### src/rtl/fetch_queue_unit_pkg.sv
// rtl/fetch_queue_unit_pkg.sv - shared types and constants for the fetch queue unit
package fetch_queue_unit_pkg;

  localparam int ILEN     = 32;
  localparam int PC_INC   = 4;
  localparam int XLEN_DEF = 32;

  typedef enum logic [1:0] {
    S_IDLE,
    S_WAIT,
    S_DRAIN,
    S_HALT
  } fetch_state_e;

  typedef struct packed {
    logic [XLEN_DEF-1:0] pc;
    logic [ILEN-1:0]     instr;
  } fetch_entry_t;

  function automatic int entry_width(input int xlen);
    return xlen + ILEN;
  endfunction

endpackage

### src/rtl/fetch_queue_unit_if.sv
// rtl/fetch_queue_unit_if.sv - memory, redirect and decode-side signals of the fetch queue unit
interface fetch_queue_unit_if
  import fetch_queue_unit_pkg::*;
#(
  parameter int XLEN = 32
);

  logic            imem_req;
  logic [XLEN-1:0] imem_addr;
  logic            imem_rvalid;
  logic [ILEN-1:0] imem_rdata;
  logic            redirect_valid;
  logic [XLEN-1:0] redirect_pc;
  logic            instr_valid;
  logic            instr_ready;
  logic [ILEN-1:0] instr;
  logic [XLEN-1:0] instr_pc;
  logic            fetch_fault;
  logic            halted;

  modport master (
    output imem_req, imem_addr, instr_valid, instr, instr_pc, fetch_fault, halted,
    input  imem_rvalid, imem_rdata, redirect_valid, redirect_pc, instr_ready
  );

  modport slave (
    input  imem_req, imem_addr, instr_valid, instr, instr_pc, fetch_fault, halted,
    output imem_rvalid, imem_rdata, redirect_valid, redirect_pc, instr_ready
  );

endinterface

### src/rtl/fetch_queue_unit_fetch_fifo.sv
// rtl/fetch_queue_unit_fetch_fifo.sv - fetch entry FIFO with registered head and synchronous flush
module fetch_fifo #(
  parameter int DEPTH = 4,
  parameter int WIDTH = 64,
  localparam int AW = $clog2(DEPTH),
  localparam int CW = AW + 1
) (
  input  logic             clk,
  input  logic             rst,
  input  logic             push_i,
  input  logic [WIDTH-1:0] push_data_i,
  input  logic             pop_i,
  input  logic             flush_i,
  output logic [CW-1:0]    count_o,
  output logic [WIDTH-1:0] head_o,
  output logic             head_valid_o
);

  logic [WIDTH-1:0] mem_q [DEPTH];
  logic [AW-1:0]    wr_ptr_q, wr_ptr_d;
  logic [AW-1:0]    rd_ptr_q, rd_ptr_d;
  logic [CW-1:0]    count_q, count_d;
  logic [WIDTH-1:0] head_q, head_d;
  logic             head_valid_q, head_valid_d;
  logic             do_push, do_pop;

  always_comb begin
    do_push      = push_i && !flush_i && (count_q != CW'(DEPTH));
    do_pop       = pop_i && !flush_i && (count_q != '0);
    wr_ptr_d     = wr_ptr_q + AW'(do_push);
    rd_ptr_d     = rd_ptr_q + AW'(do_pop);
    count_d      = count_q + CW'(do_push) - CW'(do_pop);
    head_d       = head_q;
    head_valid_d = (count_d != '0);
    if (flush_i) begin
      wr_ptr_d     = '0;
      rd_ptr_d     = '0;
      count_d      = '0;
      head_valid_d = 1'b0;
    end else if (count_d != '0) begin
      // The entry written this cycle becomes the head when it lands on the new read pointer.
      head_d = (do_push && (wr_ptr_q == rd_ptr_d)) ? push_data_i : mem_q[rd_ptr_d];
    end
  end

  always_ff @(posedge clk or posedge rst) begin
    if (rst) begin
      wr_ptr_q     <= '0;
      rd_ptr_q     <= '0;
      count_q      <= '0;
      head_q       <= '0;
      head_valid_q <= 1'b0;
    end else begin
      wr_ptr_q     <= wr_ptr_d;
      rd_ptr_q     <= rd_ptr_d;
      count_q      <= count_d;
      head_q       <= head_d;
      head_valid_q <= head_valid_d;
    end
  end

  always_ff @(posedge clk) begin
    if (do_push) begin
      mem_q[wr_ptr_q] <= push_data_i;
    end
  end

  assign count_o      = count_q;
  assign head_o       = head_q;
  assign head_valid_o = head_valid_q;

endmodule

### src/rtl/fetch_queue_unit.sv
// rtl/fetch_queue_unit.sv - PC owner, single-outstanding imem requester and decode-side fetch queue
module fetch_queue_unit
  import fetch_queue_unit_pkg::*;
#(
  parameter int              XLEN     = 32,
  parameter int              DEPTH    = 4,
  parameter logic [XLEN-1:0] RESET_PC = '0
) (
  input logic                 clk,
  input logic                 rst,
  fetch_queue_unit_if.master  bus
);

  localparam int EW = entry_width(XLEN);
  localparam int CW = $clog2(DEPTH) + 1;

  fetch_state_e    state_q, state_d;
  logic [XLEN-1:0] pc_q, pc_d;
  logic [XLEN-1:0] req_pc_q, req_pc_d;
  logic            halt_pend_q, halt_pend_d;
  logic            fault_q, fault_d;

  logic [CW-1:0]   count;
  logic [EW-1:0]   head;
  logic            head_valid;
  logic            redirect, misaligned, outstanding;
  logic            issue, push, pop;

  always_comb begin
    redirect    = bus.redirect_valid;
    misaligned  = redirect && (bus.redirect_pc[1:0] != 2'b00);
    outstanding = ((state_q == S_WAIT) || (state_q == S_DRAIN)) && !bus.imem_rvalid;
    // One slot is kept free for the response before a request goes out.
    issue       = !rst && (state_q == S_IDLE) && !redirect && (count < CW'(DEPTH));
    push        = (state_q == S_WAIT) && bus.imem_rvalid && !redirect;
    pop         = head_valid && bus.instr_ready && !redirect;
  end

  always_ff @(posedge clk or posedge rst) begin
    if (rst) begin
      state_q     <= S_IDLE;
      pc_q        <= RESET_PC;
      req_pc_q    <= RESET_PC;
      halt_pend_q <= 1'b0;
      fault_q     <= 1'b0;
    end else begin
      state_q     <= state_d;
      pc_q        <= pc_d;
      req_pc_q    <= req_pc_d;
      halt_pend_q <= halt_pend_d;
      fault_q     <= fault_d;
    end
  end

  always_comb begin
    state_d     = state_q;
    halt_pend_d = halt_pend_q;
    if (redirect) begin
      // A response still in flight must be swallowed in DRAIN before halting or refetching.
      halt_pend_d = misaligned && outstanding;
      if (outstanding) begin
        state_d = S_DRAIN;
      end else begin
        state_d = misaligned ? S_HALT : S_IDLE;
      end
    end else begin
      case (state_q)
        S_IDLE:  if (issue) state_d = S_WAIT;
        S_WAIT:  if (bus.imem_rvalid) state_d = S_IDLE;
        S_DRAIN: if (bus.imem_rvalid) begin
                   state_d     = halt_pend_q ? S_HALT : S_IDLE;
                   halt_pend_d = 1'b0;
                 end
        S_HALT:  state_d = S_HALT;
        default: state_d = S_IDLE;
      endcase
    end
  end

  always_comb begin
    pc_d     = pc_q;
    req_pc_d = req_pc_q;
    fault_d  = misaligned;
    if (redirect) begin
      pc_d = bus.redirect_pc;
    end else if (issue) begin
      pc_d     = pc_q + XLEN'(PC_INC);
      req_pc_d = pc_q;
    end
  end

  always_comb begin
    bus.imem_req    = issue;
    bus.imem_addr   = pc_q;
    bus.instr_valid = head_valid;
    bus.instr       = head[ILEN-1:0];
    bus.instr_pc    = head[EW-1:ILEN];
    bus.fetch_fault = fault_q;
    bus.halted      = (state_q == S_HALT);
  end

  fetch_fifo #(
    .DEPTH (DEPTH),
    .WIDTH (EW)
  ) u_fifo (
    .clk          (clk),
    .rst          (rst),
    .push_i       (push),
    .push_data_i  ({req_pc_q, bus.imem_rdata}),
    .pop_i        (pop),
    .flush_i      (redirect),
    .count_o      (count),
    .head_o       (head),
    .head_valid_o (head_valid)
  );

endmodule

### src/flat_wrapper.sv
// flat-port wrapper written by rule: the top's interface ports become plain ports
module fetch_queue_unit_flat import fetch_queue_unit_pkg::*;
#(
  parameter int              XLEN     = 32,
  parameter int              DEPTH    = 4,
  parameter logic [XLEN-1:0] RESET_PC = '0
)
  (clk, rst, bus_imem_req, bus_imem_addr, bus_instr_valid, bus_instr, bus_instr_pc, bus_fetch_fault, bus_halted, bus_imem_rvalid, bus_imem_rdata, bus_redirect_valid, bus_redirect_pc, bus_instr_ready);
  fetch_queue_unit_if #(.XLEN(XLEN)) bus_i ();
  input logic clk;
  input logic rst;
  output wire logic [$bits(bus_i.imem_req)-1:0] bus_imem_req;
  output wire logic [$bits(bus_i.imem_addr)-1:0] bus_imem_addr;
  output wire logic [$bits(bus_i.instr_valid)-1:0] bus_instr_valid;
  output wire logic [$bits(bus_i.instr)-1:0] bus_instr;
  output wire logic [$bits(bus_i.instr_pc)-1:0] bus_instr_pc;
  output wire logic [$bits(bus_i.fetch_fault)-1:0] bus_fetch_fault;
  output wire logic [$bits(bus_i.halted)-1:0] bus_halted;
  input wire logic [$bits(bus_i.imem_rvalid)-1:0] bus_imem_rvalid;
  input wire logic [$bits(bus_i.imem_rdata)-1:0] bus_imem_rdata;
  input wire logic [$bits(bus_i.redirect_valid)-1:0] bus_redirect_valid;
  input wire logic [$bits(bus_i.redirect_pc)-1:0] bus_redirect_pc;
  input wire logic [$bits(bus_i.instr_ready)-1:0] bus_instr_ready;
  assign bus_imem_req = bus_i.imem_req;
  assign bus_imem_addr = bus_i.imem_addr;
  assign bus_instr_valid = bus_i.instr_valid;
  assign bus_instr = bus_i.instr;
  assign bus_instr_pc = bus_i.instr_pc;
  assign bus_fetch_fault = bus_i.fetch_fault;
  assign bus_halted = bus_i.halted;
  assign bus_i.imem_rvalid = bus_imem_rvalid;
  assign bus_i.imem_rdata = bus_imem_rdata;
  assign bus_i.redirect_valid = bus_redirect_valid;
  assign bus_i.redirect_pc = bus_redirect_pc;
  assign bus_i.instr_ready = bus_instr_ready;
  fetch_queue_unit #(.XLEN(XLEN), .DEPTH(DEPTH), .RESET_PC(RESET_PC)) u_core (.clk(clk), .rst(rst), .bus(bus_i));
endmodule
### config.mk
export PLATFORM = ihp-sg13g2
export DESIGN_NAME = fetch_queue_unit_flat
export DESIGN_NICKNAME = d
export VERILOG_FILES = /design/src/rtl/fetch_queue_unit_pkg.sv /design/src/rtl/fetch_queue_unit_if.sv /design/src/rtl/fetch_queue_unit_fetch_fifo.sv /design/src/rtl/fetch_queue_unit.sv /design/src/flat_wrapper.sv
export SDC_FILE = /design/constraint.sdc
export NUM_CORES = 1
export LEC_CHECK = 0
export ABC_AREA = 1
export BUFFER_PORTS_ARGS = -buffer_cell sg13g2_buf_1
export CORE_MARGIN = 20
export CORE_UTILIZATION = 41
export DETAILED_ROUTE_END_ITERATION = 8
export PLACE_DENSITY = 0.65
export SYNTH_ARGS = -nofsm -noshare
export SYNTH_HDL_FRONTEND = slang
export SYNTH_SLANG_ARGS = --single-unit
### constraint.sdc
create_clock -name clk -period 4.5 [get_ports clk]
set_input_delay 0.225 -clock clk [delete_from_list [all_inputs] [get_ports clk]]
set_output_delay 0.225 -clock clk [all_outputs]
set_load 0.01 [all_outputs]
==> reports/metrics.cfg <==
[layout]
n_antenna_cell = 0
layout_commonest_cell = buf_1
n_fill_cell = 4443
postLayoutCoreUtil_pct = 50.43
ff_latch_area_sq_mm = 0.01940
fin_area_sq_mm = 0.03921
drive_above_1_share_pct = 2.986
mostFrequentLayoutCells = buf_1 (397), dfrbpq_1 (396), nand2_1 (394), a21oi_1 (319), o21ai_1 (269)
multi_input_area_sq_mm = 0.01145
syn_to_final_growth_pct = 19.97
nets = 2643
stdcell_count = 2579

[clocking]
clock-root-buffer = buf_16
cts_setup_buffers = 0
htreeDepth = 3
cts_buffers = 59
cts_resized = 0
cts_hold_buf = 0
clk_latency_ns = 0.28
clk_pin_slew_ns = 0.02
cts.sinks = 396
cts_tree = done
cts_buffer_depth = 3

[placement]
dp_cells = 2513
dp_hpwl_microns = 49160
gp_congestion = 0.5435
post_dp_cell_area_sq_mm = 0.03625
numPortBuffers = 168

[floorplan]
io_pins = 169
die_area_sq_mm = 0.1039
core-area_sq_mm = 0.07775
fp-row-count = 73
tapCellCount = 0
start_util_pct = 42.03
die_x_microns = 322.3
die_h_microns = 322.3

[route]
drc = 0
dr_wl_metal3_microns = 30960
metal2_length_microns = 31180
wl_per_cell_microns = 24.52
firstDrtPassIters = 5
antenna_left = 0
drt-initial-drc-count = 500
route.vias.total = 14731
dr_wl_metal4_microns = 1084
via_per_inst = 5.712
finalWirelength_microns = 63230

[global_routing]
overflow = 0
grt.total_usage_pct = 7.901
grt_pass1_vias = 15330
grt_pass1_wl_microns = 99670
grt_max_degree = 9
antenna_found_initial = 0

[timing]
skew_ns = 0.004971
drv_slew = 0
fin_setup_tns_ns = 0
layout_min_cycle_time_ns = 2.929
fmax_ghz = 0.3414
hold_viol = 0
drv_fanout = 0
setup_viol = 0
max_slew_margin_pct = 84.90
rsz0062_at_grt = false
tightest_slew_ns = 0.3785
fin_crit_sh_pct = 65.08

[run_status]
status = complete, no violations

[worst_hold_path]
min_path_type = in -> reg
min_path_cells = 3

[worst_setup_path]
cp.arrival_ns = 3.09
cp-end-kind = flop
reg2reg_slack_ns = 1.57
required_ns = 4.66
critPathKind = reg -> reg
startpoint_type = flop
critPathMaxFanout = 5
ff2ff_path_depth = 15

[yosys]
netlist_area_sq_mm = 0.03268
ys_seq_area_share_pct = 59.37
ys.flop_type = dfrbpq_1
ys_ff_latch = 396
synth_warnings = 1
synth_cells = 2015
syn_avg_cell_area_sq_um = 16.22
synth_cell_types = 27

[power]
p_leak_uw = 2.614
p_per_area_mw_per_mm2 = 284.7
peakVddDrop_uv = 5242

[run]
drv_cap = 0

-- layout make-up --
class	count	area share, %
clock inverter	1	0.02777
multi-input combinational	1345	29.21
inverter	119	1.671
timing repair buffer	397	7.349
clock buffer	65	7.520
sequential	396	49.48
tie	256	4.739
-- synth_stat cells, drive strengths merged (8+ instances only) --
library cell	n	area, sq um
xnor2	13	188.7
a21oi	319	2894
buf	154	1165
nand4	8	87.09
nor2	201	1466
dfrbpq	396	19400
inv	119	655.0
nand3	17	154.2
a22oi	93	1009
nand2	396	2881
o21ai	269	2440
nor3	11	136.1
-- report_power, final --
part / switching, uW / internal, uW / total [uW]
logic: 1020 / 584 / 1610
registers: 346 / 6060 / 6410
clock network: 1050 / 2100 / 3150
-- final timing paths --
check,from,end
max in group asynchronous,rst,u_core.u_fifo.head_o[30]$_DFFE_PP0P_
min in group asynchronous,rst,u_core.u_fifo.count_o[2]$_DFF_PP0_
hold reg to reg,u_core.u_fifo.mem_q[2][48]$_DFFE_PP_,u_core.u_fifo.mem_q[2][48]$_DFFE_PP_
hold / removal,bus_imem_rdata[21],u_core.u_fifo.mem_q[3][21]$_DFFE_PP_
setup reg to reg,u_core.bus.imem_addr[2]$_DFFE_PP0P_,u_core.bus.imem_addr[29]$_DFFE_PP0P_
setup / recovery,u_core.bus.imem_addr[2]$_DFFE_PP0P_,u_core.bus.imem_addr[29]$_DFFE_PP0P_
-- sequential cells by signal, summed over array words and instances, names as in the netlist --
name,flops
u_core.req_pc_q,32
u_core.bus.fetch_fault,1
u_core.halt_pend_q,1
u_core.u_fifo.head_valid_o,1
u_core.u_fifo.rd_ptr_q,2
u_core.state_q,2
u_core.u_fifo.head_o,64
u_core.u_fifo.wr_ptr_q,2
u_core.u_fifo.count_o,3
u_core.u_fifo.mem_q,256
u_core.bus.imem_addr,32
-- cells by family after synthesis --
| family | Yosys count | synth area share, % |
|---|---|---|
| xor+xnor | 15 | 0.6663 |
| simple gates | 645 | 14.80 |
| other cells | 1 | 0.02221 |
| compound gates | 685 | 19.57 |
| flops | 396 | 59.37 |
| buf+inv | 273 | 5.569 |
-- metrics by stage --
step | hold slack (ns) | setup slack [ns] | power (uW)
detailed placement | 0.2817 | 1.646 | 8077
global placement | 0.2777 | 1.826 | 8022
finish | 0.1172 | 1.571 | 11160
floorplan | 0.2680 | 1.678 | 7387
global route | 0.07073 | 1.274 | 11660
CTS | 0.06658 | 1.620 | 11250
-- routing by layer --
layer   track usage [%]  part of all wire [%]  vias up
Metal1                -                     -     7927
Metal2            17.76                    49     6605
Metal3            14.12                    49      199
Metal4          0.03293                   1.7        0
Metal5                0                     0        -
-- worst max-delay path, cell delays in order, from the launching register on --
cell,delay (ns)
dfrbpq_1,0.24
nand2_2,0.10
nor3_2,0.11
nand4_1,0.24
nor3_2,0.21
nand4_1,0.28
nor3_2,0.22
nand4_1,0.30
nor3_2,0.21
nand4_1,0.32
nor2_2,0.14
nand2_2,0.10
nor2_2,0.13
a21oi_1,0.10
nand3_1,0.06
nand2_1,0.05
(Power assumes the default switching activity.)
